===== config.mk =====
export PLATFORM = asap7
export DESIGN_NAME = reset_sequencer
export DESIGN_NICKNAME = d
export VERILOG_FILES = /design/src/rtl/reset_sequencer.sv
export SDC_FILE = /design/constraint.sdc
export NUM_CORES = 1
export LEC_CHECK = 0
export BUFFER_PORTS_ARGS = -buffer_cell BUFx4_ASAP7_75t_R
export CORE_UTILIZATION = 30
export CORNER = TC
export CTS_CLUSTER_SIZE = 30
export DETAILED_ROUTE_END_ITERATION = 16
export SLEW_MARGIN = 40
export SYNTH_ARGS = -nofsm -noshare
export SYNTH_HDL_FRONTEND = slang
export SYNTH_SLANG_ARGS = --single-unit
export TNS_END_PERCENT = 10

===== constraint.sdc =====
# times in ps, capacitances in fF
create_clock -name clkin -period 371 [get_ports clkin]
set_input_delay 18.55 -clock clkin [delete_from_list [all_inputs] [get_ports clkin]]
set_output_delay 18.55 -clock clkin [all_outputs]
set_load 5 [all_outputs]

===== src/rtl/reset_sequencer.sv =====
// Power-on / recovery reset sequencer: holds the DCM in reset, waits for lock with
// retry on timeout, then releases NUM_CHAN downstream reset domains in index order.
module reset_sequencer #(
  parameter int unsigned NUM_CHAN       = 4,
  parameter int unsigned DCM_RST_CYCLES = 4,
  parameter int unsigned LOCK_TIMEOUT   = 1024,
  parameter int unsigned STAGE_GAP      = 8,
  parameter int unsigned CNT_W          = 16
) (
  input  logic                clkin,
  input  logic                resetin,
  input  logic                lock_in,
  input  logic                sw_rst_req,
  output logic                dcm_rst,
  output logic [NUM_CHAN-1:0] chan_rst_n,
  output logic                ready,
  output logic                timeout_err,
  output logic [3:0]          retry_cnt,
  output logic [1:0]          state_dbg
);

  typedef enum logic [1:0] {
    ST_DCM_RST   = 2'b00,
    ST_WAIT_LOCK = 2'b01,
    ST_RELEASE   = 2'b10,
    ST_RUN       = 2'b11
  } state_e;

  localparam logic [CNT_W-1:0] DCM_LAST  = CNT_W'(DCM_RST_CYCLES - 1);
  localparam logic [CNT_W-1:0] LOCK_LAST = CNT_W'(LOCK_TIMEOUT - 1);

  state_e               state_q, state_d;
  logic [CNT_W-1:0]     cnt_q, cnt_d;
  logic                 dcm_rst_q, dcm_rst_d;
  logic [NUM_CHAN-1:0]  chan_rst_n_q, chan_rst_n_d;
  logic                 ready_q, ready_d;
  logic                 timeout_err_q, timeout_err_d;
  logic [3:0]           retry_cnt_q, retry_cnt_d;
  logic                 lock_meta_q, lock_meta_d;
  logic                 lock_s_q, lock_s_d;
  logic [NUM_CHAN-1:0]  rel_hit_c;

  // One release slot per channel; slots are distinct counter values, so at most one hits per cycle.
  for (genvar g = 0; g < NUM_CHAN; g++) begin : g_rel
    assign rel_hit_c[g] = (cnt_q == CNT_W'(STAGE_GAP * (g + 1) - 1));
  end

  always_comb begin
    state_d       = state_q;
    cnt_d         = cnt_q;
    dcm_rst_d     = dcm_rst_q;
    chan_rst_n_d  = chan_rst_n_q;
    ready_d       = ready_q;
    timeout_err_d = 1'b0;
    retry_cnt_d   = retry_cnt_q;
    lock_meta_d   = lock_in;
    lock_s_d      = lock_meta_q;

    case (state_q)
      ST_DCM_RST: begin
        dcm_rst_d    = 1'b1;
        chan_rst_n_d = '0;
        ready_d      = 1'b0;
        if (sw_rst_req) begin
          cnt_d = '0;
        end else if (cnt_q == DCM_LAST) begin
          state_d   = ST_WAIT_LOCK;
          cnt_d     = '0;
          dcm_rst_d = 1'b0;
        end else begin
          cnt_d = cnt_q + CNT_W'(1);
        end
      end

      ST_WAIT_LOCK: begin
        cnt_d = cnt_q + CNT_W'(1);
        if (sw_rst_req) begin
          state_d      = ST_DCM_RST;
          cnt_d        = '0;
          dcm_rst_d    = 1'b1;
          chan_rst_n_d = '0;
          ready_d      = 1'b0;
        end else if (lock_s_q) begin
          state_d = ST_RELEASE;
          cnt_d   = '0;
        end else if (cnt_q == LOCK_LAST) begin
          timeout_err_d = 1'b1;
          if (retry_cnt_q != 4'hF) begin
            retry_cnt_d = retry_cnt_q + 4'd1;
          end
          state_d   = ST_DCM_RST;
          cnt_d     = '0;
          dcm_rst_d = 1'b1;
        end
      end

      ST_RELEASE: begin
        if (sw_rst_req || !lock_s_q) begin
          state_d      = ST_DCM_RST;
          cnt_d        = '0;
          dcm_rst_d    = 1'b1;
          chan_rst_n_d = '0;
          ready_d      = 1'b0;
        end else begin
          cnt_d        = cnt_q + CNT_W'(1);
          chan_rst_n_d = chan_rst_n_q | rel_hit_c;
          if (rel_hit_c[NUM_CHAN-1]) begin
            state_d = ST_RUN;
            ready_d = 1'b1;
          end
        end
      end

      ST_RUN: begin
        if (sw_rst_req || !lock_s_q) begin
          state_d      = ST_DCM_RST;
          cnt_d        = '0;
          dcm_rst_d    = 1'b1;
          chan_rst_n_d = '0;
          ready_d      = 1'b0;
        end
      end

      default: begin
        state_d      = ST_DCM_RST;
        cnt_d        = '0;
        dcm_rst_d    = 1'b1;
        chan_rst_n_d = '0;
        ready_d      = 1'b0;
      end
    endcase
  end

  always_ff @(posedge clkin or negedge resetin) begin
    if (!resetin) begin
      state_q       <= ST_DCM_RST;
      cnt_q         <= '0;
      dcm_rst_q     <= 1'b1;
      chan_rst_n_q  <= '0;
      ready_q       <= 1'b0;
      timeout_err_q <= 1'b0;
      retry_cnt_q   <= 4'h0;
      lock_meta_q   <= 1'b0;
      lock_s_q      <= 1'b0;
    end else begin
      state_q       <= state_d;
      cnt_q         <= cnt_d;
      dcm_rst_q     <= dcm_rst_d;
      chan_rst_n_q  <= chan_rst_n_d;
      ready_q       <= ready_d;
      timeout_err_q <= timeout_err_d;
      retry_cnt_q   <= retry_cnt_d;
      lock_meta_q   <= lock_meta_d;
      lock_s_q      <= lock_s_d;
    end
  end

  assign dcm_rst     = dcm_rst_q;
  assign chan_rst_n  = chan_rst_n_q;
  assign ready       = ready_q;
  assign timeout_err = timeout_err_q;
  assign retry_cnt   = retry_cnt_q;
  assign state_dbg   = state_q;

endmodule


* Word level (Yosys, flattened, before mapping)
Cells that the tools add are included.
** Operators by class
- Eq/ne operators :: 19
- Multiplexer cells :: 37
- Reductions and logical operators :: 9
- Bitwise logic cells :: 3
- Add/sub/neg operators :: 2
** Operators by type and width (number)
- two-way mux 16 bit :: 7
- case mux 16 bit (4 select lines) :: 1
- equality test 16 x 5 -> 1 bit, second input constant :: 2
- adder 16 x 1 -> 16 bit, second input constant :: 1
- equality test 16 x 10 -> 1 bit, second input constant :: 1
- equality test 16 x 2 -> 1 bit, second input constant :: 1
- equality test 16 x 3 -> 1 bit, second input constant :: 1
- equality test 16 x 4 -> 1 bit, second input constant :: 1
- two-way mux 2 bit :: 8
- case mux 4 bit (4 select lines) :: 1
- two-way mux 1 bit :: 14
- two-way mux 4 bit :: 3
- AND reduction 5 bit :: 2
- != test 3 bit, second input constant :: 3
- != test 2 bit, second input constant :: 4
- != test 4 bit, second input constant :: 2
- case mux 2 bit (4 select lines) :: 1
- AND reduction 3 bit :: 2
- adder 4 x 1 -> 4 bit, second input constant :: 1
- equality test 2 bit, second input constant :: 2
- bitwise OR 4 bit :: 1
- case mux 1 bit (4 select lines) :: 1
- case mux 1 bit (3 select lines) :: 1
- equality test 2 x 1 -> 1 bit, second input constant :: 1
- other kinds (7) :: 8
** Storage, ports and cells
- Word-level logic and storage cells :: 79
- Bits of input ports :: 4
- Register bits after elaboration :: 31
- Output and inout bits :: 13

* Depth between registers and ports, before layout
Gate-level depths: netlist of the first run.
- Depth in word-level cells :: 5
- Mapped depth :: 7
- Gate-level depth less buffers :: 5

* Worst setup path after synthesis of the first run
Ideal clock, no wire load.
- Path type :: register -> register
- Start point :: register cnt_q[4]
- End point :: register cnt_q[0]
- Cell stages (with the launch flop) :: 7
- Path slack :: 49.3 ps
- Arrival time :: 313.8 ps
- Period minus slack after synthesis :: 321.7 ps
- Setup time :: 8.0 ps
- Data required time :: 363.0 ps
- Cells stage by stage :: DFFASRHQNx1 OR4x2 OR4x2 OA211x2 OR3x2 BUFx6f AND2x2
** On the way
- Longest elaborated chain between the ends :: 5
- Elaborated cells on any way between the ends :: 8
- Classes of those cells :: eq/ne (2); mux (6)
** Ends and longest elaborated chain
- from (decl) :: RTL line 33 : logic [CNT_W-1:0] cnt_q, cnt_d;
- from (signal assigned) :: RTL line 147 : cnt_q <= cnt_d;
- equality test 16 x 10 -> 1 bit :: RTL line 86 : end else if (cnt_q == LOCK_LAST) begin
- two-way mux 16 bit :: RTL line 86
- two-way mux 16 bit :: RTL line 83 : end else if (lock_s_q) begin
- two-way mux 16 bit :: RTL line 77 : if (sw_rst_req) begin
- case mux 16 bit (4 select lines) (*) :: RTL line 59 : case (state_q)
Every way passes the cells marked *; elsewhere a longest branch is shown, timed or not.
A chain may end at the register's enable or synchronous reset.

* Worst setup path after layout of the first run
- Start point :: register cnt_q[6]
- End point :: register cnt_q[5]
Same word-level chain as after synthesis.

==> results of run 1 <==
kinds of logic (layout without fill, tap and decap cells):
group                  after synthesis  after routing  synth area share, %
AO/OA/AOI/OAI                       22             22                10.62
other                                1             31               0.1874
flip-flops                          31             31                50.34
buffers and inverters               26             56                5.934
XOR/XNOR                             8              8                5.497
AND/OR/NAND/NOR                     66             66                27.42
cells in the mapped netlist (3+ instances only):
master       count  area (um2)
AO21x1           3      0.2624
XOR2x2           5      0.8019
AND2x2          12       1.050
NOR2x1           5      0.4374
AND3x1           9      0.7873
INVx1           23       1.006
AOI21x1          6      0.6998
OA21x2           4      0.4082
NAND2x1          8      0.6998
OR3x1           10      0.8748
XNOR2x2          3      0.4811
OR5x2            3      0.3937
OR4x1            3      0.3062
OAI21x1          6      0.6998
OR4x2            5      0.5832
DFFASRHQNx1     31       11.75
AND5x1           3      0.3499
worst min-delay path by stage:
stage                        from           to  slack [ps]  cells after the start
after global placement    lock_in  lock_meta_q          31                      1
after detailed placement  lock_in  lock_meta_q          31                      1
final                     lock_in  lock_meta_q           5                      3
after CTS                 lock_in  lock_meta_q           3                      3
after floorplan           resetin      dcm_rst          -8                      0
after global routing      lock_in  lock_meta_q           2                      3
per-layer routing:
layer	up-vias	wire [um]	part of all wire, %	GRT usage [%]
M5	0	11	2.9	1.667
M6	0	0	0	0
M2	864	146	38	9.195
M7	-	0	0	0
M4	12	38	10	1.961
M3	73	183	48	8.694
M1	609	-	-	-
critical path: cells and delay by family, from the launching register on:
kind,cells,cell delay [ps]
and+or+nand+nor,3,176
DFF,1,77
AOI/OAI and AO/OA,2,89
power groups by stage:
stage | Sequential [W] | Combinational (W) | Clock [W]
after CTS | 0.0000721 | 0.0000307 | 0.0000712
after global placement | 0.0000742 | 0.0000292 | 0
after floorplan | 0.0000735 | 0.0000250 | 0
final | 0.0000721 | 0.0000305 | 0.0000695
after global routing | 0.0000725 | 0.0000323 | 0.0000741
after detailed placement | 0.0000744 | 0.0000291 | 0
state kept, by name (all words and copies together) (netlist names):
signal,flops
lock_s_q,1
chan_rst_n,4
cnt_q,16
timeout_err,1
retry_cnt,4
ready,1
state_dbg,2
dcm_rst,1
lock_meta_q,1
per-stage QoR:
step | utilization (%) | setup slack, ps | std cells | total power (W) | cell area (um2)
6_report | 38.72 | 24.25 | 278 | 0.0001721 | 29.26
3_5_place_dp | 36.86 | 27.32 | 262 | 0.0001035 | 27.86
5_1_grt | 38.72 | 18.08 | 278 | 0.0001789 | 29.26
4_1_cts | 38.72 | 25.49 | 278 | 0.0001740 | 29.26
3_3_place_gp | 36.86 | 29.92 | 262 | 0.0001034 | 27.86
2_1_floorplan | - | 49.26 | 184 | 0.00009857 | 24.65
cell type report:
type / count / area [um2]
clock buffers: 7 / 0.7436
clock inverters: 1 / 0.07290
fillers: 377 / 46.32
inverters: 23 / 1.006
multi-input cells: 96 / 10.16
flip-flops and latches: 31 / 11.75
well taps: 64 / 1.866
tie cells: 31 / 1.356
repair buffers: 25 / 2.304
==> impl_metrics.toml, run 1 <==
[status]
status = "finished clean"

[power_and_ir_drop]
swShare_pct = 32.63
pwr-share-seq_pct = 41.9
ir_drop_mv = 1.453
p_sw_w = 0.00005617
p_leak_nw = 22.51
clkPwrFrac_pct = 40.4
power.internal_w = 0.0001160
power_frac_comb_pct = 17.7
power.density_mw_per_mm2 = 5883

[worst_setup_path]
endpoint = "cnt_q[5]"
reg2reg_slack_ps = 24
r2r-end = "cnt_q[5]"
arrival_ps = 397
r2r_cells = 5
cp-end-kind = "flip-flop"
crit_fanout = 16
crit_type = "flip-flop to flip-flop"
regToRegStartpoint = "cnt_q[6]"
cp-start-kind = "flip-flop"
max_stage_delay_ps = 77
crit_slowest_cell = "DFFASRHQNx1"
crit_required_ps = 421
crit_start = "cnt_q[6]"
crit_chain = "OR4x2 > OR4x2 > OA211x2 > OR3x2 > OA211x2"

[logic_synthesis]
syn_inst = 154
synth-main-ff-cell = "DFFASRHQNx1"
synth_area_um2 = 23.34
async_flop_share_pct = 100.0
ys_seq_elements = 31
ys_types = 28
syn_area_per_cell_um2 = 0.1516
synth_warnings = 1
ys_seq_area_share_pct = 50.34

[timing]
maxSlewViolCount = 0
fin_setup_tns_ps = 0
holdWs_ps = 5.429
finalCritPeriodShare_pct = 93.46
clock-skew-final_ps = 4.110
hold_viol = 0
timing.fmax_mhz = 2884
rsz0062_at_grt = "no"
period_minus_slack_ps = 346.7
setup_violations = 0
worst_pin_slew_ps = 130.8
maxSlewHeadroom_pct = 59.12

[floorplanning]
rows = 32
die_w_um = 10.82
core_area_um2 = 75.58
die_h_um = 10.82
io_pins = 17
start_util_pct = 30.88
dieArea_um2 = 117.1

[cells_and_area]
drive_above_1_share_pct = 33.18
areaGrowthSynthToFinish_pct = 25.36
antenna_cells = 0
nets = 217
final_cell_mix = "DFFASRHQNx1 (31), TIEHIx1 (31), INVx1 (23)"

[cts]
clockBufferDepth = 2
ctsHoldBuffers = 8
cts_tree = "done"
path_clk_slew_ps = 30
cts_sinks = 31
post_cts_resized = 0
insertion_delay_ps = 51
htreeDepth = 2
root_buffer = "BUFx2"
postCtsSetupBuffers = 0
cts_buffers = 5

[routing]
antenna_left = 0
wl_per_cell_um = 1.367
drc = 0
vias_per_cell = 5.604
wl_um = 380
drtPass1Iterations = 2
drtIter0Drc = 43
vias = 1558

[placement]
gp_congestion = 0.5815
hpwl_um = 277.3
io_buffers = 16

[global_routing]
grt.overflow.total = 0
grt_pass1_vias = 1405
grt_pass1_wl_um = 635
track_usage_pct = 4.399
grt_start_max_net_pins = 31

[worst_hold_path]
hp-class = "primary input to flip-flop"

[flow_run]
drv_cap = 0
Power figures use the tool's default switching activity.
==> run 2, diff against run 1 <==
--- a/config.mk
+++ b/config.mk
@@ -6,10 +6,13 @@
 export NUM_CORES = 1
 export LEC_CHECK = 0
 export BUFFER_PORTS_ARGS = -buffer_cell BUFx4_ASAP7_75t_R
+export CELL_PAD_IN_SITES_DETAIL_PLACEMENT = 0
+export CELL_PAD_IN_SITES_GLOBAL_PLACEMENT = 1
 export CORE_UTILIZATION = 30
 export CORNER = TC
 export CTS_CLUSTER_SIZE = 30
 export DETAILED_ROUTE_END_ITERATION = 16
+export PLACE_DENSITY_LB_ADDON = 0.1
 export SLEW_MARGIN = 40
 export SYNTH_ARGS = -nofsm -noshare
 export SYNTH_HDL_FRONTEND = slang
==> run 2 against run 1 <==
Effect of this change:
- worst hold slack got worse by 1.2 ps
- clock skew about the same
- combinational power is essentially flat
- global-route usage grew 0.39 points
- first-iteration DRC count is 42% lower
- sequential power hardly changed
- clock-buffer cell count is 1 higher
- clock power fell by 4.2%
- worst setup slack got worse by 0.63 ps
- power fell by 1.5%
- register-to-register slack about the same
- die area is the same
- largest cell class unchanged
- largest power group unchanged
==> impl_metrics.toml, run 2 (synthesized netlist as in run 1, its figures left out) <==
[status]
status = "finished clean"

[power_and_ir_drop]
p_leak_nw = 22.36
power.density_mw_per_mm2 = 5816
power_w = 0.0001696
ir_drop_mv = 1.522

[routing]
wl_per_cell_um = 1.491
drc = 0
wl_um = 413
m2_length_um = 183
dr_wl_m3_um = 192
routed.top_layer = "M5"
drtIter0Drc = 25
wl_m4_um = 25
vias_per_cell = 5.585
antenna_left = 0
vias = 1547
drtPass1Iterations = 2

[worst_setup_path]
arrival_ps = 395
crit_type = "flip-flop to flip-flop"
crit_chain = "OR4x2 > OR4x2 > OA211x2 > OR3x2 > OA211x2"
cp-start-kind = "flip-flop"
crit_required_ps = 418
crit_slowest_cell = "DFFASRHQNx1"
regToRegStartpoint = "cnt_q[6]"
max_stage_delay_ps = 76
r2r-end = "cnt_q[5]"
r2r_cells = 5
crit_fanout = 16
cp-end-kind = "flip-flop"
reg2reg_slack_ps = 24

[cts]
clockBufferDepth = 2
path_clk_slew_ps = 29
cts_buffers = 5
postCtsSetupBuffers = 0
insertion_delay_ps = 50
cts_sinks = 31
htreeDepth = 2
root_buffer = "BUFx2"
cts_tree = "done"

[timing]
timing.fmax_mhz = 2879
maxSlewViolCount = 0
fin_setup_tns_ps = 0
finalCritPeriodShare_pct = 93.63
worst_slack_ps = 23.62
clock-skew-final_ps = 4.106
setup_violations = 0
rsz0062_at_grt = "no"
maxSlewHeadroom_pct = 58.66
hold_viol = 0
worst_pin_slew_ps = 132.3
period_minus_slack_ps = 347.4

[placement]
hpwl_um = 301.3
placed_area_um2 = 27.86
place_ws_ps = 26.44
placed_cells = 262
io_buffers = 16
gp_congestion = 0.5667

[cells_and_area]
final_cell_mix = "DFFASRHQNx1 (31), TIEHIx1 (31), INVx1 (23)"
areaGrowthSynthToFinish_pct = 24.92
layout.cells.non_filler = 277
fill_cells = 383
stdcell_area_um2 = 29.16
largest_reg_flops = 16
multi_input_comb_area_um2 = 10.16
seq_area_um2 = 11.75
nets = 216
antenna_cells = 0
drive_above_1_share_pct = 32.86
regMostFlops = "cnt_q"

[floorplanning]
die_h_um = 10.82
dieArea_um2 = 117.1
start_util_pct = 30.88
io_pins = 17
core_area_um2 = 75.58
die_w_um = 10.82
rows = 32

[global_routing]
grt_pass1_wl_um = 697
grt_start_max_net_pins = 31
grt.overflow.total = 0
track_usage_pct = 4.787
grt_pass1_vias = 1448

[worst_hold_path]
hp-class = "primary input to async pin"

[flow_run]
drv_cap = 0
## run 2: cell types whose count changed in the layout (fill, tap and decap cells not counted), sizes merged
cell	delta
INV	-1
## run 2: how the worst max path moves through the flow
stage	start	to	slack, ps	cells past startpoint
4_1_cts	cnt_q[6]	cnt_q[5]	24	5
5_1_grt	cnt_q[6]	cnt_q[5]	16	5
2_1_floorplan	cnt_q[4]	cnt_q[0]	49	6
6_report	cnt_q[6]	cnt_q[5]	24	5
3_3_place_gp	cnt_q[6]	cnt_q[5]	30	5
3_5_place_dp	cnt_q[6]	cnt_q[5]	26	5
## run 2: report_power, final
group,internal (W),switching [W]
Clock,0.0000342,0.0000324
Sequential,0.0000675,0.00000484
Combinational,0.0000134,0.0000172
## run 2: per-layer routing
layer	global-route usage [%]	vias to the layer above
M1	-	607
M2	11.37	864
M3	8.531	62
M4	1.818	14
M5	1.852	0
M6	0	0
M7	0	-
## run 2: repair_timing
item / CTS / global route
endpoints found under the hold margin: 33 / 0
resized for setup: 0 / 0
hold buffers: 7 / 0
## run 2: final cells by class
cell class                      count  share of cell area, %
Tie cell                           31                  4.650
Tap cell                           64                  6.400
Sequential cell                    31                  40.30
Inverter                           23                  3.450
Clock buffer                        8                  2.700
Timing Repair Buffer               24                  7.650
Multi-Input combinational cell     96                  34.85
## run 2: critical path, delay by kind of cell, from the launching register on
kind | cells | cell delay (ps)
compound gates | 2 | 89
simple gates | 3 | 175
flops | 1 | 76
## run 2: stage by stage
stage                     utilization, %  hold slack, ps
after floorplan                        -          -8.118
final                              38.58           4.258
after CTS                          38.58           1.697
after detailed placement           36.86           31.11
after global placement             36.86           31.13
after global routing               38.58           1.753
==> run 3, diff against run 2 <==
--- a/config.mk
+++ b/config.mk
@@ -5,9 +5,10 @@
 export SDC_FILE = /design/constraint.sdc
 export NUM_CORES = 1
 export LEC_CHECK = 0
+export ABC_AREA = 1
 export BUFFER_PORTS_ARGS = -buffer_cell BUFx4_ASAP7_75t_R
-export CELL_PAD_IN_SITES_DETAIL_PLACEMENT = 0
-export CELL_PAD_IN_SITES_GLOBAL_PLACEMENT = 1
+export CELL_PAD_IN_SITES_DETAIL_PLACEMENT = 1
+export CELL_PAD_IN_SITES_GLOBAL_PLACEMENT = 2
 export CORE_UTILIZATION = 30
 export CORNER = TC
 export CTS_CLUSTER_SIZE = 30
==> run 3 against run 2 <==
Effect of this change:
- combinational power rose by 150%
- critical path type unchanged
- worst hold slack improved by 1.8 ps
- worst setup slack improved by 36 ps
- sequential power rose by 3.0%
==> impl_metrics.toml, run 3 <==
[status]
status = "finished clean"

[timing]
period_minus_slack_ps = 311.3
maxSlewViolCount = 0
worst_pin_slew_ps = 133.7
timing.fmax_mhz = 3212
maxSlewHeadroom_pct = 58.22
finalCritPeriodShare_pct = 83.91
fin_setup_tns_ps = 0
hold_viol = 0
rsz0062_at_grt = "no"
setup_violations = 0
clock-skew-final_ps = 5.007

[routing]
dr_wl_m3_um = 239
drtIter0Drc = 22
wl_m4_um = 20
drc = 0
wl_per_cell_um = 1.468
wl_um = 502
antenna_left = 0
vias = 1800
vias_per_cell = 5.263
m2_length_um = 225
drtPass1Iterations = 2

[global_routing]
track_usage_pct = 4.839
grt_pass1_vias = 1758
grt_pass1_wl_um = 851
grt.overflow.total = 0
grt_start_max_net_pins = 31

[placement]
hpwl_um = 389.8
gp_congestion = 0.5430
placed_area_um2 = 34.03
io_buffers = 16

[cts]
path_clk_slew_ps = 31
postCtsSetupBuffers = 0
root_buffer = "BUFx2"
clockBufferDepth = 2
ctsHoldBuffers = 6
post_cts_resized = 0
cts_sinks = 31
cts_tree = "done"
insertion_delay_ps = 51
htreeDepth = 2
cts_buffers = 5

[logic_synthesis]
synth_comb_area_leader = "simple AND/OR/NAND/NOR gates"
synth.area.top_cells = "DFFASRHQNx1 (40%), NOR2x2 (8.8%), NAND2x1 (8.0%)"
synth-main-ff-cell = "DFFASRHQNx1"
ys_top_cells_by_count = "INVx1 (38), DFFASRHQNx1 (31), NAND2x1 (27)"
synth_area_um2 = 29.66
synth-simple-area-share_pct = 33.28
synth_warnings = 1
synth_compound_area_share_pct = 12.93
synth_xor_area_share_pct = 4.916
ys_types = 30
synth.most_common_cell = "INVx1"
syn_inst = 213
syn_area_per_cell_um2 = 0.1392
ys_seq_elements = 31
ys_seq_area_share_pct = 39.63
synth_top_area_share_pct = 39.63
async_flop_share_pct = 100.0
synthAdderAreaFrac_pct = 0
yosysTopAreaCell = "DFFASRHQNx1"

[cells_and_area]
stdcell_area_um2 = 35.25
antenna_cells = 0
final_cell_mix = "INVx1 (38), DFFASRHQNx1 (31), TIEHIx1 (31)"
areaGrowthSynthToFinish_pct = 18.88
regMostFlops = "cnt_q"
nets = 273
drive_above_1_share_pct = 28.89
multi_input_comb_area_um2 = 15.16
largest_reg_flops = 16
seq_area_um2 = 11.75
final_common_cell = "INVx1"
fill_cells = 604

[worst_setup_path]
crit_path_frequent_cell = "NOR2x2"
crit_type = "flip-flop to flip-flop"
arrival_ps = 344
cp-end-kind = "flip-flop"
critPathTopFamily = "simple AND/OR/NAND/NOR gates"
max_stage_delay_ps = 81
crit_fanout = 12
cp-start-kind = "flip-flop"
reg2reg_slack_ps = 60
crit_required_ps = 404
crit_chain = "NOR2x2 > NAND2x2 > NOR2x2 > INVx4 > NOR2x2 > OAI21x1 > NOR2x2 > NOR2x1"
critPathBufInv = 1
crit_slowest_cell = "DFFASRHQNx1"

[worst_hold_path]
hp-class = "primary input to async pin"

[flow_run]
drv_cap = 0

[floorplanning]
rows = 36
core_area_um2 = 96.05
start_util_pct = 30.87
die_h_um = 11.94
dieArea_um2 = 142.6
io_pins = 17
die_w_um = 11.94

[power_and_ir_drop]
p_leak_nw = 26.29
power.density_mw_per_mm2 = 6116
ir_drop_mv = 1.827
==> run 3: cell types whose count changed after synthesis, sizes merged, moves of 4 or more <==
cell	previous run	this run
NOR2	5	37
AND2	13	6
OAI21	6	18
OR3	11	1
NAND2	8	32
OR5	5	0
INV	23	42
AND3	9	4
OR4	8	0
NAND3	1	5
==> run 3: path summary, 6_finish.rpt <==
check / cells past startpoint / to / from
worst min-delay path: 4 / dcm_rst / resetin
worst max-delay path: 8 / cnt_q[12] / cnt_q[3]
worst max register to register: 8 / cnt_q[12] / cnt_q[3]
min in group clkin: 3 / cnt_q[2] / sw_rst_req
worst min register to register: 1 / lock_s_q / lock_meta_q
max in group asynchronous: 5 / state_dbg[0] / resetin
==> run 3: cell type report <==
type	count	area share, %
repair buffers	24	6.328
tie cells	31	3.846
well taps	72	5.955
inverters	42	5.500
flip-flops and latches	31	33.33
clock buffers	8	2.026
multi-input cells	134	43.01
==> run 3: kinds of logic after synthesis <==
logic type / count (synthesis)
other: 1
XOR/XNOR: 9
AND/OR/NAND/NOR: 91
AO/OA/AOI/OAI: 34
buffers and inverters: 47
flip-flops: 31
==> run 3: tightest hold or removal path: stages <==
cell	delay (ps)
BUFx2	13
BUFx2	15
BUFx2	15
BUFx4	25
==> run 3: per-layer routing <==
layer	GRT usage, %	share of wire [%]	up-vias
M7	0	0	-
M5	1.549	3.2	0
M2	11.18	45	1025
M3	9.369	48	35
M6	0	0	0
M1	-	-	725
M4	1.639	4.0	15
==> run 3: where the power goes <==
part           switching (W)  internal [W]  leakage, nW
Sequential        0.00000591     0.0000686         4.62
Clock              0.0000343     0.0000302        0.784
Combinational      0.0000538     0.0000228         20.9
==> run 3: metrics by stage <==
step	worst slack (ps)	utilization, %	hold WS, ps	total power, W	instances
after floorplan	94.77	-	-8.118	0.0001469	243
after global placement	58.92	35.43	31.10	0.0001535	327
after detailed placement	56.54	35.43	31.13	0.0001531	327
after CTS	56.46	36.63	2.654	0.0002186	341
after global routing	43.53	36.70	0.7258	0.0002262	342
final	59.71	36.70	6.033	0.0002156	342
